File: src/rtl/note_render_pkg.sv
// note_render_pkg -- shared types and constants for the note lane renderer.
//   state_t       : renderer FSM states
//   NOTE_*        : 4-bit note codes held in score_data[7:4] (rest = 0 .. B = 12)
//   LANE_Y*       : top y of each of the four note lanes; bars are BAR_H tall
//   COL_*         : 12-bit colours, dark/base/light for each lane
package note_render_pkg;

  typedef enum logic [2:0] {
    IDLE, ERASE, SAMPLE, ISSUE, WAIT_FIN, WAIT_REL
  } state_t;

  localparam logic [3:0] NOTE_REST = 4'd0;
  localparam logic [3:0] NOTE_C    = 4'd1;
  localparam logic [3:0] NOTE_CS   = 4'd2;
  localparam logic [3:0] NOTE_D    = 4'd3;
  localparam logic [3:0] NOTE_DS   = 4'd4;
  localparam logic [3:0] NOTE_E    = 4'd5;
  localparam logic [3:0] NOTE_F    = 4'd6;
  localparam logic [3:0] NOTE_FS   = 4'd7;
  localparam logic [3:0] NOTE_G    = 4'd8;
  localparam logic [3:0] NOTE_GS   = 4'd9;
  localparam logic [3:0] NOTE_A    = 4'd10;
  localparam logic [3:0] NOTE_AS   = 4'd11;
  localparam logic [3:0] NOTE_B    = 4'd12;

  localparam logic [8:0] LANE_Y0 = 9'd150;  // C D E F
  localparam logic [8:0] LANE_Y1 = 9'd234;  // C# D# F#
  localparam logic [8:0] LANE_Y2 = 9'd318;  // G A B
  localparam logic [8:0] LANE_Y3 = 9'd402;  // G# A#
  localparam int         BAR_H   = 15;

  localparam logic [3:0]  OP_RECT      = 4'd0;
  localparam logic [8:0]  SCREEN_BOT_Y = 9'd479;
  localparam logic [11:0] ERASE_COLOR  = 12'hFFF;

  localparam logic [11:0] COL_L0_DK = 12'h639, COL_L0 = 12'hC9F, COL_L0_LT = 12'hECF;
  localparam logic [11:0] COL_L1_DK = 12'h063, COL_L1 = 12'h0C6, COL_L1_LT = 12'h9FC;
  localparam logic [11:0] COL_L2_DK = 12'h630, COL_L2 = 12'hF90, COL_L2_LT = 12'hFC9;
  localparam logic [11:0] COL_L3_DK = 12'h036, COL_L3 = 12'h09F, COL_L3_LT = 12'h9CF;

endpackage

File: src/rtl/note_lane_lut.sv
// note_lane_lut -- combinational lane / colour lookup for one note.
//   i_note, i_octave : note code and octave of the score entry
//   i_keypad_octave  : octave selected on the keypad
//   o_tl_y, o_br_y   : vertical extent of the lane bar
//   o_color          : base colour on matching octave, dark below, light above
module note_lane_lut
  import note_render_pkg::*;
(
  input  logic [3:0]  i_note,
  input  logic [3:0]  i_octave,
  input  logic [3:0]  i_keypad_octave,
  output logic [8:0]  o_tl_y,
  output logic [8:0]  o_br_y,
  output logic [11:0] o_color
);

  logic [11:0] w_dk, w_base, w_lt;

  always_comb begin
    o_tl_y = LANE_Y0;
    w_dk   = COL_L0_DK;
    w_base = COL_L0;
    w_lt   = COL_L0_LT;
    case (i_note)
      NOTE_CS, NOTE_DS, NOTE_FS: begin
        o_tl_y = LANE_Y1; w_dk = COL_L1_DK; w_base = COL_L1; w_lt = COL_L1_LT;
      end
      NOTE_G, NOTE_A, NOTE_B: begin
        o_tl_y = LANE_Y2; w_dk = COL_L2_DK; w_base = COL_L2; w_lt = COL_L2_LT;
      end
      NOTE_GS, NOTE_AS: begin
        o_tl_y = LANE_Y3; w_dk = COL_L3_DK; w_base = COL_L3; w_lt = COL_L3_LT;
      end
      default: ;
    endcase
    o_br_y = o_tl_y + 9'(BAR_H - 1);
    if (i_octave == i_keypad_octave)     o_color = w_base;
    else if (i_octave < i_keypad_octave) o_color = w_dk;
    else                                 o_color = w_lt;
  end

endmodule

File: src/rtl/note_lane_renderer.sv
// note_lane_renderer -- periodically repaints the note area as a row of
// lane bars, one per score entry starting at the note currently sounding.
//   en, REPAINT_CYCLES    : repaint cadence (counter runs only while idle)
//   note_pointer,
//   cur_note_length       : sampled once per frame for the first bar
//   keypad_octave         : selects base/dark/light shading
//   score_addr/score_data : combinational score ROM {length, note, octave}
//   gp_*                  : rectangle command, held with gp_en until gp_finish
//   frame_done            : one-cycle pulse when a frame has been drawn
module note_lane_renderer
  import note_render_pkg::*;
#(
  parameter int SCREEN_W       = 640,
  parameter int ORIGIN_X       = 351,
  parameter int LEN_SHIFT      = 2,
  parameter int ADDR_W         = 8,
  parameter int REPAINT_CYCLES = 1_000_000
) (
  input  logic              clk,
  input  logic              rst_n,
  input  logic              en,
  input  logic [ADDR_W-1:0] note_pointer,
  input  logic [15:0]       cur_note_length,
  input  logic [3:0]        keypad_octave,
  output logic [ADDR_W-1:0] score_addr,
  input  logic [23:0]       score_data,
  output logic              gp_en,
  output logic [3:0]        gp_opcode,
  output logic [9:0]        gp_tl_x,
  output logic [8:0]        gp_tl_y,
  output logic [9:0]        gp_br_x,
  output logic [8:0]        gp_br_y,
  output logic [11:0]       gp_arg,
  input  logic              gp_finish,
  output logic              frame_done
);

  localparam int CNT_W = (REPAINT_CYCLES > 1) ? $clog2(REPAINT_CYCLES) : 1;

  state_t            r_state, w_next;
  logic [CNT_W-1:0]  r_cnt;
  logic [ADDR_W-1:0] r_idx;
  logic [15:0]       r_len_s;
  logic [10:0]       r_x;
  logic              r_first, r_sampled, r_last, r_frame_done;
  logic [3:0]        r_opcode;
  logic [9:0]        r_tl_x, r_br_x;
  logic [8:0]        r_tl_y, r_br_y;
  logic [11:0]       r_arg;

  logic        w_ld_erase, w_ld_bar, w_sample, w_adv, w_done;
  logic [15:0] w_len, w_wfull;
  logic [10:0] w_w, w_sum, w_xn, w_brx;
  logic        w_xover, w_endmk, w_skip, w_wrap;
  logic [8:0]  w_tl_y, w_br_y;
  logic [11:0] w_color;

  // First bar uses the sampled remaining length; later bars use the score.
  assign w_len   = r_first ? r_len_s : score_data[23:8];
  assign w_wfull = w_len >> LEN_SHIFT;
  // Saturate width to 10 bits so x + width fits 11 bits without wrapping.
  assign w_w     = (|w_wfull[15:10]) ? 11'h3FF : {1'b0, w_wfull[9:0]};
  assign w_sum   = r_x + w_w;
  assign w_xn    = (w_sum > 11'(SCREEN_W)) ? 11'(SCREEN_W) : w_sum;
  assign w_brx   = w_xn - 11'd1;
  assign w_xover = r_x > 11'(SCREEN_W - 1);
  assign w_endmk = !r_first && (score_data[23:8] == 16'd0);
  assign w_skip  = (score_data[7:4] == NOTE_REST) || (w_w == 11'd0);
  assign w_wrap  = &r_idx;

  note_lane_lut u_lut (
    .i_note          (score_data[7:4]),
    .i_octave        (score_data[3:0]),
    .i_keypad_octave (keypad_octave),
    .o_tl_y          (w_tl_y),
    .o_br_y          (w_br_y),
    .o_color         (w_color)
  );

  always_ff @(posedge clk or negedge rst_n) begin
    if (!rst_n) r_state <= IDLE;
    else        r_state <= w_next;
  end

  always_comb begin
    w_next     = r_state;
    w_ld_erase = 1'b0;
    w_ld_bar   = 1'b0;
    w_sample   = 1'b0;
    w_adv      = 1'b0;
    w_done     = 1'b0;
    case (r_state)
      IDLE:
        if (en && r_cnt == CNT_W'(REPAINT_CYCLES - 1)) begin
          w_next     = ERASE;
          w_ld_erase = 1'b1;
        end
      ERASE:
        if (gp_finish) w_next = WAIT_REL;
      SAMPLE: begin
        w_sample = 1'b1;
        w_next   = ISSUE;
      end
      ISSUE:
        if (w_xover || w_endmk) begin
          w_done = 1'b1;
          w_next = IDLE;
        end else begin
          w_adv = 1'b1;
          if (!w_skip) begin
            w_ld_bar = 1'b1;
            w_next   = WAIT_FIN;
          end else if (w_wrap) begin
            w_done = 1'b1;
            w_next = IDLE;
          end
        end
      WAIT_FIN:
        if (gp_finish) w_next = WAIT_REL;
      WAIT_REL:
        if (!gp_finish) begin
          // The erase is the only command issued before sampling.
          if (!r_sampled) w_next = SAMPLE;
          else if (r_last) begin
            w_done = 1'b1;
            w_next = IDLE;
          end else w_next = ISSUE;
        end
      default: w_next = IDLE;
    endcase
  end

  always_ff @(posedge clk or negedge rst_n) begin
    if (!rst_n) begin
      r_cnt        <= '0;
      r_idx        <= '0;
      r_len_s      <= '0;
      r_x          <= '0;
      r_first      <= 1'b0;
      r_sampled    <= 1'b0;
      r_last       <= 1'b0;
      r_frame_done <= 1'b0;
      r_opcode     <= '0;
      r_tl_x       <= '0;
      r_tl_y       <= '0;
      r_br_x       <= '0;
      r_br_y       <= '0;
      r_arg        <= '0;
    end else begin
      r_frame_done <= w_done;
      r_cnt <= (r_state == IDLE && en && !w_ld_erase) ? r_cnt + 1'b1 : '0;
      if (w_ld_erase) begin
        r_sampled <= 1'b0;
        r_opcode  <= OP_RECT;
        r_tl_x    <= 10'(ORIGIN_X);
        r_tl_y    <= '0;
        r_br_x    <= 10'(SCREEN_W - 1);
        r_br_y    <= SCREEN_BOT_Y;
        r_arg     <= ERASE_COLOR;
      end
      if (w_sample) begin
        r_idx     <= note_pointer;
        r_len_s   <= cur_note_length;
        r_x       <= 11'(ORIGIN_X);
        r_first   <= 1'b1;
        r_sampled <= 1'b1;
      end
      if (w_adv) begin
        r_x     <= w_xn;
        r_idx   <= r_idx + 1'b1;
        r_first <= 1'b0;
        r_last  <= w_wrap;
      end
      if (w_ld_bar) begin
        r_opcode <= OP_RECT;
        r_tl_x   <= r_x[9:0];
        r_tl_y   <= w_tl_y;
        r_br_x   <= w_brx[9:0];
        r_br_y   <= w_br_y;
        r_arg    <= w_color;
      end
    end
  end

  assign gp_en      = (r_state == ERASE) || (r_state == WAIT_FIN);
  assign score_addr = r_idx;
  assign gp_opcode  = r_opcode;
  assign gp_tl_x    = r_tl_x;
  assign gp_tl_y    = r_tl_y;
  assign gp_br_x    = r_br_x;
  assign gp_br_y    = r_br_y;
  assign gp_arg     = r_arg;
  assign frame_done = r_frame_done;

endmodule
File: config.mk
export PLATFORM = asap7
export DESIGN_NAME = note_lane_renderer
export DESIGN_NICKNAME = d
export VERILOG_FILES = /design/src/rtl/note_render_pkg.sv /design/src/rtl/note_lane_lut.sv /design/src/rtl/note_lane_renderer.sv
export SDC_FILE = /design/constraint.sdc
export NUM_CORES = 1
export LEC_CHECK = 0
export BUFFER_PORTS_ARGS = -buffer_cell BUFx4_ASAP7_75t_R
export CAP_MARGIN = 30
export CELL_PAD_IN_SITES_DETAIL_PLACEMENT = 1
export CELL_PAD_IN_SITES_GLOBAL_PLACEMENT = 2
export CORE_AREA = 1.5 1.5 19.4 19.6
export CORNER = BC
export DETAILED_ROUTE_END_ITERATION = 12
export DIE_AREA = 0 0 20.9 21.1
export GPL_ROUTABILITY_DRIVEN = 0
export PLACE_DENSITY_LB_ADDON = 0.1
export SLEW_MARGIN = 40
export SYNTH_ARGS = -nofsm -noshare
export SYNTH_HDL_FRONTEND = slang
export SYNTH_SLANG_ARGS = --single-unit
File: constraint.sdc
# times in ps, capacitances in fF
create_clock -name clk -period 918 [get_ports clk]
set_clock_uncertainty 5 [all_clocks]
set_input_delay 91.8 -clock clk [delete_from_list [all_inputs] [get_ports clk]]
set_output_delay 91.8 -clock clk [all_outputs]
set_load 2 [all_outputs]
File: asap7_excerpts/config.mk
# From asap7/config.mk (excerpt)
# The design's config.mk overrides what is set with ?=.
export DONT_USE_CELLS          = *x1p*_ASAP7* *xp*_ASAP7*
export DONT_USE_CELLS          += SDF* ICG*
export IO_PLACER_H             ?= M4
export IO_PLACER_V             ?= M5
export PLACE_DENSITY ?= 0.60
export MIN_ROUTING_LAYER       ?= M2
export MIN_CLK_ROUTING_LAYER   ?= M4
export MAX_ROUTING_LAYER       ?= M7
File: asap7_excerpts/tech.lef
# From asap7/lef/asap7_tech_1x_201209.lef (excerpt)
LAYER M1
  TYPE ROUTING ;
  DIRECTION VERTICAL ;
  PITCH 0.036 ;
  WIDTH 0.018 ;
END M1
LAYER M2
  TYPE ROUTING ;
  DIRECTION HORIZONTAL ;
  WIDTH 0.018 ;
  PITCH 0.045 0.036 ;
END M2
LAYER M3
  TYPE ROUTING ;
  DIRECTION VERTICAL ;
  PITCH 0.036 ;
  WIDTH 0.018 ;
END M3
LAYER M4
  TYPE ROUTING ;
  DIRECTION HORIZONTAL ;
  PITCH 0.048 ;
  WIDTH 0.024 ;
END M4
LAYER M5
  TYPE ROUTING ;
  DIRECTION VERTICAL ;
  PITCH 0.048 ;
  WIDTH 0.024 ;
END M5
LAYER M6
  TYPE ROUTING ;
  DIRECTION HORIZONTAL ;
  PITCH 0.064 ;
  WIDTH 0.032 ;
END M6
LAYER M7
  TYPE ROUTING ;
  DIRECTION VERTICAL ;
  PITCH 0.064 ;
  WIDTH 0.032 ;
  TYPE ROUTING ;
  DIRECTION VERTICAL ;
END M7
# From asap7/lef/asap7sc7p5t_28_R_1x_220121a.lef (excerpt)
SITE asap7sc7p5t
  CLASS CORE ;
  SIZE 0.054 BY 0.270 ;
END asap7sc7p5t
File: asap7_excerpts/setRC.tcl
# From asap7/setRC.tcl (excerpt)
# Resistance in kohm and capacitance in fF, per um of wire. Final timing uses extracted values instead.
set_layer_rc -layer M2 -resistance 4.62311E-02 -capacitance 1.84542E-01
set_layer_rc -layer M3 -resistance 3.63251E-02 -capacitance 1.53955E-01
set_layer_rc -layer M4 -resistance 2.03083E-02 -capacitance 1.89434E-01
set_layer_rc -layer M5 -resistance 1.93005E-02 -capacitance 1.71593E-01
set_layer_rc -layer M6 -resistance 1.18619E-02 -capacitance 1.76146E-01
set_layer_rc -layer M7 -resistance 1.25311E-02 -capacitance 1.47030E-01
set_wire_rc -signal -resistance 3.23151E-02 -capacitance 1.73323E-01
set_wire_rc -clock -resistance 5.13971E-02 -capacitance 1.44549E-01
File: asap7_excerpts/cells.lib
/* An excerpt, not the whole library; the values are those that the flow read. It holds, for a
   selection of cell families, the type with the most total area after synthesis. It also covers
   part of the worst setup path after layout. Delay tables are given for some arcs of that path, cut
   to the rows and columns near its slews and loads. Where several tables fit an arc's edges, the
   slowest sets its delay; tables that set no delay on this path are left out. All files have the
   units and conditions of the first. Everything else is left out. */
/* asap7/lib/NLDM/asap7sc7p5t_AO_RVT_FF_nldm_211120.lib.gz */
library (asap7sc7p5t_AO_RVT_FF_nldm_211120) {
  delay_model : table_lookup;
  capacitive_load_unit (1,ff);
  leakage_power_unit : "1pW";
  time_unit : "1ps";
  voltage_unit : "1V";
  nom_temperature : 0;
  nom_voltage : 0.77;
  operating_conditions (PVT_0P77V_0C) {
    process : 1;
    temperature : 0;
    voltage : 0.77;
  }
  cell (AO21x1_ASAP7_75t_R) {
    area : 0.08748;
    leakage_power () {
      value : 82.0151;
    }
    pin (Y) {
      direction : output;
      function : "(A1 * A2) + (B)";
    }
    pin (A1) {
      direction : input;
      capacitance : 0.620008;
    }
    pin (A2) {
      direction : input;
      capacitance : 0.634173;
    }
    pin (B) {
      direction : input;
      capacitance : 0.634463;
    }
  }
}
/* asap7/lib/NLDM/asap7sc7p5t_INVBUF_RVT_FF_nldm_220122.lib.gz */
library (asap7sc7p5t_INVBUF_RVT_FF_nldm_211120) {
  lu_table_template (delay_template_7x7_x1) {
    variable_1 : input_net_transition;
    variable_2 : total_output_net_capacitance;
  }
  cell (INVx1_ASAP7_75t_R) {
    area : 0.04374;
    pin (Y) {
      direction : output;
      function : "!A";
      timing () {
        related_pin : "A";
        timing_sense : negative_unate;
        timing_type : combinational;
        cell_fall (delay_template_7x7_x1) {
          index_1 ("80, 160, 320");
          index_2 ("5.76, 11.52");
          values ( \
            "35.6269, 53.035", \
            "45.8437, 69.4384", \
            "58.9832, 90.5531" \
          );
        }
      }
    }
    pin (A) {
      direction : input;
      capacitance : 0.683716;
    }
  }
}
/* asap7/lib/NLDM/asap7sc7p5t_OA_RVT_FF_nldm_211120.lib.gz */
library (asap7sc7p5t_OA_RVT_FF_nldm_211120) {
  lu_table_template (delay_template_7x7_x1) {
    variable_1 : input_net_transition;
    variable_2 : total_output_net_capacitance;
  }
  cell (OA31x2_ASAP7_75t_R) {
    area : 0.2187;
    pin (Y) {
      direction : output;
      function : "(A1 * B1) + (A2 * B1) + (A3 * B1)";
      timing () {
        related_pin : "A2";
        timing_sense : positive_unate;
        timing_type : combinational;
        cell_fall (delay_template_7x7_x1) {
          index_1 ("10, 20");
          index_2 ("2.88, 5.76");
          values ( \
            "20.5606, 24.7433", \
            "22.7025, 26.8755" \
          );
        }
      }
    }
    pin (A1) {
      direction : input;
      capacitance : 0.976859;
    }
    pin (A2) {
      direction : input;
      capacitance : 0.981166;
    }
    pin (A3) {
      direction : input;
      capacitance : 1.15869;
    }
    pin (B1) {
      direction : input;
      capacitance : 0.556164;
    }
  }
}
/* asap7/lib/NLDM/asap7sc7p5t_SIMPLE_RVT_FF_nldm_211120.lib.gz */
library (asap7sc7p5t_SIMPLE_RVT_FF_nldm_250407) {
  lu_table_template (delay_template_7x7) {
    variable_1 : input_net_transition;
    variable_2 : total_output_net_capacitance;
  }
  cell (AND3x1_ASAP7_75t_R) {
    area : 0.08748;
    cell_leakage_power : 64.4823;
    leakage_power () {
      value : 64.4823;
    }
    pin (Y) {
      direction : output;
      function : "(A * B * C)";
    }
    pin (A) {
      direction : input;
      capacitance : 0.653322;
    }
    pin (B) {
      direction : input;
      capacitance : 0.612447;
    }
    pin (C) {
      direction : input;
      capacitance : 0.645417;
    }
  }
  cell (FAx1_ASAP7_75t_R) {
    area : 0.20412;
    pin (CON) {
      direction : output;
      function : "(!A * !B) + (!A * !CI) + (!B * !CI)";
      timing () {
        related_pin : "B";
        timing_sense : negative_unate;
        timing_type : combinational;
        when : "(A * !CI)";
        cell_fall (delay_template_7x7) {
          index_1 ("10, 20, 40, 80");
          index_2 ("0.72, 1.44, 2.88");
          values ( \
            "13.5649, 16.6264, 22.5406", \
            "16.4631, 19.5495, 25.5166", \
            "20.6092, 24.6017, 31.4497", \
            "25.8589, 31.0732, 40.0173" \
          );
        }
      }
    }
    pin (SN) {
      direction : output;
      function : "(A * B * !CI) + (A * !B * CI) + (!A * B * CI) + (!A * !B * !CI)";
    }
    pin (A) {
      direction : input;
      capacitance : 2.04328;
    }
    pin (B) {
      direction : input;
      capacitance : 2.24198;
    }
    pin (CI) {
      direction : input;
      capacitance : 1.65129;
    }
  }
  cell (NAND2x1_ASAP7_75t_R) {
    area : 0.08748;
    cell_leakage_power : 73.0228;
    leakage_power () {
      value : 73.0228;
    }
    pin (Y) {
      direction : output;
      function : "(!A) + (!B)";
    }
    pin (A) {
      direction : input;
      capacitance : 1.07898;
    }
    pin (B) {
      direction : input;
      capacitance : 1.08055;
    }
  }
  cell (NAND3x1_ASAP7_75t_R) {
    area : 0.16038;
    pin (Y) {
      direction : output;
      function : "(!A) + (!B) + (!C)";
      timing () {
        related_pin : "A";
        timing_sense : negative_unate;
        timing_type : combinational;
        cell_rise (delay_template_7x7) {
          index_1 ("20, 40, 80");
          index_2 ("2.88, 5.76");
          values ( \
            "18.2093, 26.0992", \
            "23.8799, 32.908", \
            "32.1917, 43.9108" \
          );
        }
      }
    }
    pin (A) {
      direction : input;
      capacitance : 1.42068;
    }
    pin (B) {
      direction : input;
      capacitance : 1.38196;
    }
    pin (C) {
      direction : input;
      capacitance : 1.33341;
    }
  }
  cell (XOR2x2_ASAP7_75t_R) {
    area : 0.16038;
    pin (Y) {
      direction : output;
      function : "(A * !B) + (!A * B)";
      timing () {
        related_pin : "A";
        timing_sense : non_unate;
        timing_type : combinational;
        cell_rise (delay_template_7x7) {
          index_1 ("5, 10, 20");
          index_2 ("1.44, 2.88, 5.76");
          values ( \
            "23.4709, 26.0977, 30.5693", \
            "24.9618, 27.5928, 32.0635", \
            "27.5547, 30.1879, 34.6614" \
          );
        }
      }
    }
    pin (A) {
      direction : input;
      capacitance : 0.995826;
    }
    pin (B) {
      direction : input;
      capacitance : 1.08174;
    }
  }
}
/* asap7/lib/NLDM/asap7sc7p5t_SEQ_RVT_FF_nldm_220123.lib */
library (asap7sc7p5t_SEQ_RVT_FF_nldm_220123) {
  lu_table_template (delay_template_7x7) {
    variable_1 : input_net_transition;
    variable_2 : total_output_net_capacitance;
  }
  cell (DFFASRHQNx1_ASAP7_75t_R) {
    area : 0.37908;
    leakage_power () {
      value : 190.671;
    }
    pin (QN) {
      direction : output;
      function : "IQN";
      timing () {
        related_pin : "CLK";
        timing_sense : non_unate;
        timing_type : rising_edge;
        cell_rise (delay_template_7x7) {
          index_1 ("10, 20, 40");
          index_2 ("5.76, 11.52, 23.04");
          values ( \
            "57.5094, 74.0094, 104.727", \
            "60.2201, 76.7139, 107.432", \
            "64.1477, 80.6348, 111.372" \
          );
        }
      }
    }
    pin (CLK) {
      direction : input;
      capacitance : 0.503152;
    }
    pin (D) {
      direction : input;
      capacitance : 0.623429;
    }
    pin (RESETN) {
      direction : input;
      capacitance : 0.802909;
    }
    pin (SETN) {
      direction : input;
      capacitance : 1.16446;
    }
    ff (IQN,IQNN) {
      clear : "!SETN";
      clocked_on : "CLK";
      next_state : "!D";
      preset : "!RESETN";
    }
  }
}
### Word-level counts from Yosys, hierarchy flattened

Index checks and enable logic that the tools add are counted.

* input port bits: 56
* word-level logic and storage cells: 119
* register bits: 116

* $add $sub $neg: 5
* reduce and logical (&&, ||, !) cells: 23
* order comparisons: 3
* eq/ne operators: 19
* mux-type cells: 54

Operators by type and width (count)
* 11-bit one-hot mux with 3 select lines: 2
* 10-bit two-way mux: 5
* 12-bit two-way mux: 4
* 9-bit two-way mux: 4
* 12-bit one-hot mux with 3 select lines: 1
* 11-bit two-way mux: 3
* 9-bit one-hot mux with 3 select lines: 1
* 11-bit by 10-bit greater-than comparator with 1-bit output (second input constant): 2
* 20-bit by 1-bit adder with 20-bit output (second input constant): 1
* 20-bit equality test (second input constant): 1
* 4-bit equality test (second input constant): 5
* 20-bit two-way mux: 1
* 1-bit two-way mux: 18
* 3-bit two-way mux: 6
* 16-bit logical NOT: 1
* 16-bit two-way mux: 1
* 8-bit two-way mux: 2
* 3-bit one-hot mux with 5 select lines: 1
* 11-bit by 10-bit adder with 11-bit output: 1
* 11-bit logical NOT: 1
* 10-bit by 1-bit subtractor with 10-bit output (second input constant): 1
* 9-bit by 4-bit adder with 9-bit output (second input constant): 1
* 8-bit by 1-bit adder with 8-bit output (second input constant): 1
* 4-bit by 3-bit equality test with 1-bit output (second input constant): 2
* 23 further kinds: 38

### Depth between registers and ports, before layout

* word-level depth: 9
* depth in mapped cells: 15
* gate-level depth less buffers: 13

### Cells and area by module

From an unflattened synthesis, not the netlist that was laid out.

* cells, all modules: 758
* area, all modules: 102.731 sq um

Modules (own cells, without submodules)
* note_lane_renderer: times used 1, area each 95.893 sq um, cells an instance 690, seq. area each 41.320 sq um
* note_lane_lut: times used 1, area each 6.838 sq um, cells an instance 68, seq. area each 0.000 sq um

### Worst setup path before layout

Ideal clock, no wire load.

* kind: in2reg
* start point: input port score_data[21]
* end point: register r_x[5]
* buffers on the path: 2
* required time: 898.1 ps
* arrival time: 423.0 ps
* cell stages on the path: 15
* setup slack: 475.1 ps
* library setup time: 14.9 ps
* cell sequence: OR4x1 > OR2x2 > NAND2x1 > BUFx2 > AOI21x1 > FAx1 > XOR2x2 > XNOR2x2 > NOR3x1 > AND4x1 > AND2x2 > OA21x2 > OA21x2 > BUFx3 > AO32x1

* word-level cells in the longest chain between the ends: 7

Ends and longest elaborated chain
* start: declaration: line note_lane_renderer.sv:26 `input logic [23:0] score_data,`
* 16-bit two-way mux: line note_lane_renderer.sv:59 `assign w_len = r_first ? r_len_s : score_data[23:8];`
* 4-bit OR reduction: line note_lane_renderer.sv:62 `assign w_w = (|w_wfull[15:10]) ? 11'h3FF : {1'b0, w_wfull[9:0]};`
* 10-bit two-way mux: line note_lane_renderer.sv:62
* 11-bit by 10-bit adder with 11-bit output: line note_lane_renderer.sv:63 `assign w_sum = r_x + w_w;`
* 11-bit by 10-bit greater-than comparator with 1-bit output: line note_lane_renderer.sv:64 `assign w_xn = (w_sum > 11'(SCREEN_W)) ? 11'(SCREEN_W) : w_sum;`
* 11-bit two-way mux: line note_lane_renderer.sv:64
* 11-bit two-way mux: line note_lane_renderer.sv:168 `if (w_adv) begin`
* end signal: assignment: line note_lane_renderer.sv:164 `r_x <= 11'(ORIGIN_X);`
* end signal: assignment: line note_lane_renderer.sv:169 `r_x <= w_xn;`
* end: declaration: line note_lane_renderer.sv:44 `logic [10:0] r_x;`

Parallel ways exist; a longest one is shown, timed or not.
A chain may end at the register's enable or synchronous reset.

### Worst setup path in the final report

* start point: register r_first
* end point: register r_br_x[8] (netlist: gp_br_x[8])

* word-level cells in the longest chain between the ends: 9

Ends and longest elaborated chain
* start: declaration: line note_lane_renderer.sv:45 `logic r_first, r_sampled, r_last, r_frame_done;`
* start signal: assignment: line note_lane_renderer.sv:139 `r_first <= 1'b0;`
* start signal: assignment: line note_lane_renderer.sv:165 `r_first <= 1'b1;`
* start signal: assignment: line note_lane_renderer.sv:171 `r_first <= 1'b0;`
* parallel branches: the longest is 9 deep, another holds 11-bit by 10-bit adder with 11-bit output
* end signal: assignment: line note_lane_renderer.sv:157 `r_br_x <= 10'(SCREEN_W - 1);`
* end signal: assignment: line note_lane_renderer.sv:178 `r_br_x <= w_brx[9:0];`
* end: declaration: line note_lane_renderer.sv:47 `logic [9:0] r_tl_x, r_br_x;`

Several ways; the timed one is not identified.

### Cells and area after synthesis, for the excerpt's cell types

Cells by type
* DFFASRHQNx1: count 103, area of all instances 39.045 sq um
* AO21x1: count 58, area of all instances 5.074 sq um
* AND3x1: count 56, area of all instances 4.899 sq um
* NAND2x1: count 49, area of all instances 4.287 sq um
* INVx1: count 96, area of all instances 4.199 sq um
* XOR2x2: count 14, area of all instances 2.245 sq um
* OA31x2: count 7, area of all instances 1.531 sq um
* FAx1: count 1, area of all instances 0.204 sq um
* NAND3x1: count 1, area of all instances 0.160 sq um
* other types (32): count 320, area of all instances 33.374 sq um
* all cells: count 705, area of all instances 95.018 sq um

### Slew, load and delay along the final worst setup path

Extracted parasitics: loads include the wires, and delays are computed at the effective capacitance, not at the whole load.

* kind: reg2reg
* launch clock arrival: 54.4 ps

Arcs
* DFFASRHQNx1: timing arc CLK -> QN, edges rise -> rise, wire delay to the input 0.0 ps, input transition 27.8 ps, output load 20.03 fF, arc delay 97.4 ps, arrival at the output 151.8 ps
* INVx1: timing arc A -> Y, edges rise -> fall, wire delay to the input 2.3 ps, input transition 134.6 ps, output load 6.55 fF, arc delay 45.2 ps, arrival at the output 199.3 ps
* NAND3x1: timing arc A -> Y, edges fall -> rise, wire delay to the input 0.4 ps, input transition 61.9 ps, output load 3.83 fF, arc delay 31.5 ps, arrival at the output 231.1 ps
* NAND2x1: timing arc B -> Y, edges rise -> fall, wire delay to the input 0.9 ps, input transition 39.0 ps, output load 14.15 fF, arc delay 41.6 ps, arrival at the output 273.6 ps
* NAND2x1: timing arc A -> Y, edges fall -> rise, wire delay to the input 1.8 ps, input transition 72.8 ps, output load 2.49 fF, arc delay 30.2 ps, arrival at the output 305.6 ps
* FAx1: timing arc B -> CON, edges rise -> fall, wire delay to the input 0.2 ps, input transition 33.8 ps, output load 2.62 fF, arc delay 28.4 ps, arrival at the output 334.2 ps
* MAJx2: timing arc B -> Y, edges fall -> fall, wire delay to the input 0.2 ps, input transition 36.9 ps, output load 1.17 fF, arc delay 28.9 ps, arrival at the output 363.2 ps
* MAJx2: timing arc C -> Y, edges fall -> fall, wire delay to the input 0.1 ps, input transition 9.5 ps, output load 3.58 fF, arc delay 23.9 ps, arrival at the output 387.3 ps
* OA31x2: timing arc A2 -> Y, edges fall -> fall, wire delay to the input 0.9 ps, input transition 16.3 ps, output load 3.93 fF, arc delay 23.2 ps, arrival at the output 411.3 ps
* MAJx2: timing arc B -> Y, edges fall -> fall, wire delay to the input 0.5 ps, input transition 16.8 ps, output load 1.17 fF, arc delay 23.5 ps, arrival at the output 435.3 ps
* MAJx2: timing arc C -> Y, edges fall -> fall, wire delay to the input 0.1 ps, input transition 9.3 ps, output load 5.26 fF, arc delay 26.3 ps, arrival at the output 461.7 ps
* OA211x2: timing arc C -> Y, edges fall -> fall, wire delay to the input 0.7 ps, input transition 20.0 ps, output load 2.85 fF, arc delay 34.6 ps, arrival at the output 497.0 ps
* XOR2x2: timing arc A -> Y, edges fall -> rise, wire delay to the input 0.6 ps, input transition 15.2 ps, output load 0.77 fF, arc delay 25.1 ps, arrival at the output 522.7 ps
* AO21x1: timing arc A2 -> Y, edges rise -> rise, wire delay to the input 0.1 ps, input transition 7.0 ps, output load 0.66 fF, arc delay 12.7 ps, arrival at the output 535.5 ps

* arrival time: 535.5 ps
* required time: 952.2 ps
* setup slack: 416.7 ps

==> flow_summary.yaml <==
grt:
  grt_pass1_wl_um: 3699
  grt_max_degree: 47
  track_usage: 0.06484
  overflow: 0
  grt_pass1_vias: 6839
route:
  vias_per_cell: 6.648
  dr_wl_m3_um: 1172
  drt_iter0_drc: 127
  drcViolationCount: 0
  wl_per_cell_um: 2.295
  drt-pass1-iter-count: 4
  postRouteAntennaNets: 0
  vias: 6808
  totalWireLength_um: 2350
  dr_wl_m4_um: 137
  m2_length_um: 971
synthesis:
  yosysWarningCount: 1
  synthesis.area_um2: 95.02
  seq_area_frac_synth: 0.4109
  synth_area_leaders: "DFFASRHQNx1, AO21x1, AND3x1"
  synthCells: 705
  ys_async_sr_fraction: 1.000
  synthFlopType: "DFFASRHQNx1"
  ys_ff_latch: 103
  yosysMostFrequentCell: "DFFASRHQNx1"
  synth_top_area_frac: 0.4109
  synth_top_cell_by_area: "DFFASRHQNx1"
  yosys-top-cells-count: "DFFASRHQNx1, INVx1, AO21x1, AND3x1"
  syn_avg_cell_area_um2: 0.1348
  synth_cell_types: 41
worst_setup_path:
  cp-end-kind: "flip-flop"
  r2r_slack_ps: 417
  path_class: "flip-flop to flip-flop"
  critPathLaunchType: "flip-flop"
  crit_arrival_ps: 536
  required_ps: 952
  cp_max_fo: 21
place:
  preCtsSetupSlack_ps: 423.5
  dpl.hpwl_um: 1806
  numPortBuffers: 112
  placed_area_um2: 112.1
die:
  io_pins: 120
  die_x_um: 20.90
  start_util: 0.2983
  coreArea_um2: 318.5
  die_area_um2: 441.0
  rows: 66
  die_h_um: 21.10
sta:
  fin_crit_sh: 0.5461
  relSlewSlack: 0.4353
  worst_pin_slew_ps: 180.7
  grt_setup_unrepaired: "false"
  tns_ps: 0
  fmax_ghz: 1.995
  setup_ws_ps: 416.7
  timing.hold.ws_ps: 35.17
  slew_viol_final: 0
  min_period_ps: 501.3
  hold_violations: 0
  setup-violations-final: 0
finish:
  post-route-util: 0.3587
  drive_above_1_share: 0.3307
  diodes: 0
  nets: 944
  final_area_um2: 114.2
  areaGrowthSynthToFinish_pct: 20.24
cts:
  cts_tree: "done"
  cts_setup_buffers: 0
  numClockSinks: 103
  clockBufferDepth: 2
  cts_buffers: 9
  postCtsResizedCells: 0
  ctsHoldBuffers: 0
  insertion_delay_ps: 55
  root_buffer: "BUFx4"
  htreeDepth: 3
  clk_pin_slew_ps: 28
power_and_ir_drop:
  power_leakage_uw: 0.07093
  powerDensity_nw_per_um2: 2156
  ir_worst_vdd_mv: 0.5320
outcome:
  run_status: "complete, no violations"
hold_path:
  hold_path_class: "flip-flop to flip-flop"
job:
  cap_violations: 0
-- sequential cells by signal, summed over array words and instances (netlist names), 7 cells and up --
signal      cells
r_len_s        14
gp_br_x        10
gp_tl_x        10
score_addr      8
r_x            10
gp_arg         11
gp_br_y         7
r_cnt          20
-- metal layers --
metal | vias to the layer above | part of all wire | GRT usage
M2 | 3895 | 0.41 | 0.1439
M4 | 69 | 0.058 | 0.01893
M7 | - | 0 | 0
M6 | 0 | 0 | 0
M5 | 0 | 0.029 | 0.01664
M1 | 2596 | - | -
M3 | 248 | 0.50 | 0.1353
-- worst paths after layout --
| kind | start | cells after the start | to |
|---|---|---|---|
| worst max register to register | r_first$_DFFE_PN0P_ | 13 | gp_br_x[8]$_DFFE_PN0P_ |
| max in group asynchronous | rst_n | 3 | gp_br_x[7]$_DFFE_PN0P_ |
| min in group asynchronous | rst_n | 1 | score_addr[3]$_DFFE_PN0P_ |
| worst max-delay path | r_first$_DFFE_PN0P_ | 13 | gp_br_x[8]$_DFFE_PN0P_ |
| worst min register to register | gp_br_y[4]$_DFFE_PN0P_ | 1 | gp_br_y[4]$_DFFE_PN0P_ |
| worst min-delay path | gp_br_y[4]$_DFFE_PN0P_ | 1 | gp_br_y[4]$_DFFE_PN0P_ |
-- layout by cell type (no fill, tap or decap), types with 28 or more instances in the layout --
cell type,instances
NOR2x1,29
AND2x2,28
AND3x1,56
BUFx4,121
NAND2x1,48
AO21x1,58
OA21x2,38
INVx1,96
TIEHIx1,103
DFFASRHQNx1,103
-- cell families (layout without fill, tap and decap cells) --
family          count (synthesis)  after routing  synth area share
compound gates                171            171            0.2018
xor+xnor                       38             38           0.06429
simple gates                  231            231            0.2197
other cells                     2            108         0.0009207
buf+inv                       147            228           0.08363
fa+ha+maj                      13             13           0.01872
flops                         103            103            0.4109
-- final cells by class --
class	instances	area (µm²)
Fill cell	1899	204.3
Multi-Input combinational cell	453	48.00
Sequential cell	103	39.05
Timing Repair Buffer	116	12.25
Tie cell	108	4.724
Inverter	96	4.199
Tap cell	132	3.849
Clock buffer	10	1.152
Clock inverter	6	1.035
-- report_power, final --
group	switching [µW]	internal (µW)	leakage [µW]
sequential	0.556	106	0.0111
combinational	19.8	17.1	0.0584
clock	66.0	36.6	0.00140
-- metrics by stage --
step | cells | total power [µW]
floorplan | 811 | 132.4
global placement | 1006 | 146.0
finish | 1024 | 246.4
global route | 1024 | 255.9
CTS | 1024 | 249.4
detailed placement | 1008 | 147.5
-- critical path, stage by stage (launching register included) --
cell and delay [ps]:
DFFASRHQNx1 97, INVx1 45, NAND3x1 31, NAND2x1 42
NAND2x1 30, FAx1 28, MAJx2 29, MAJx2 24
OA31x2 23, MAJx2 23, MAJx2 26, OA211x2 35
XOR2x2 25, AO21x1 13
Power figures use the tool's default switching activity.
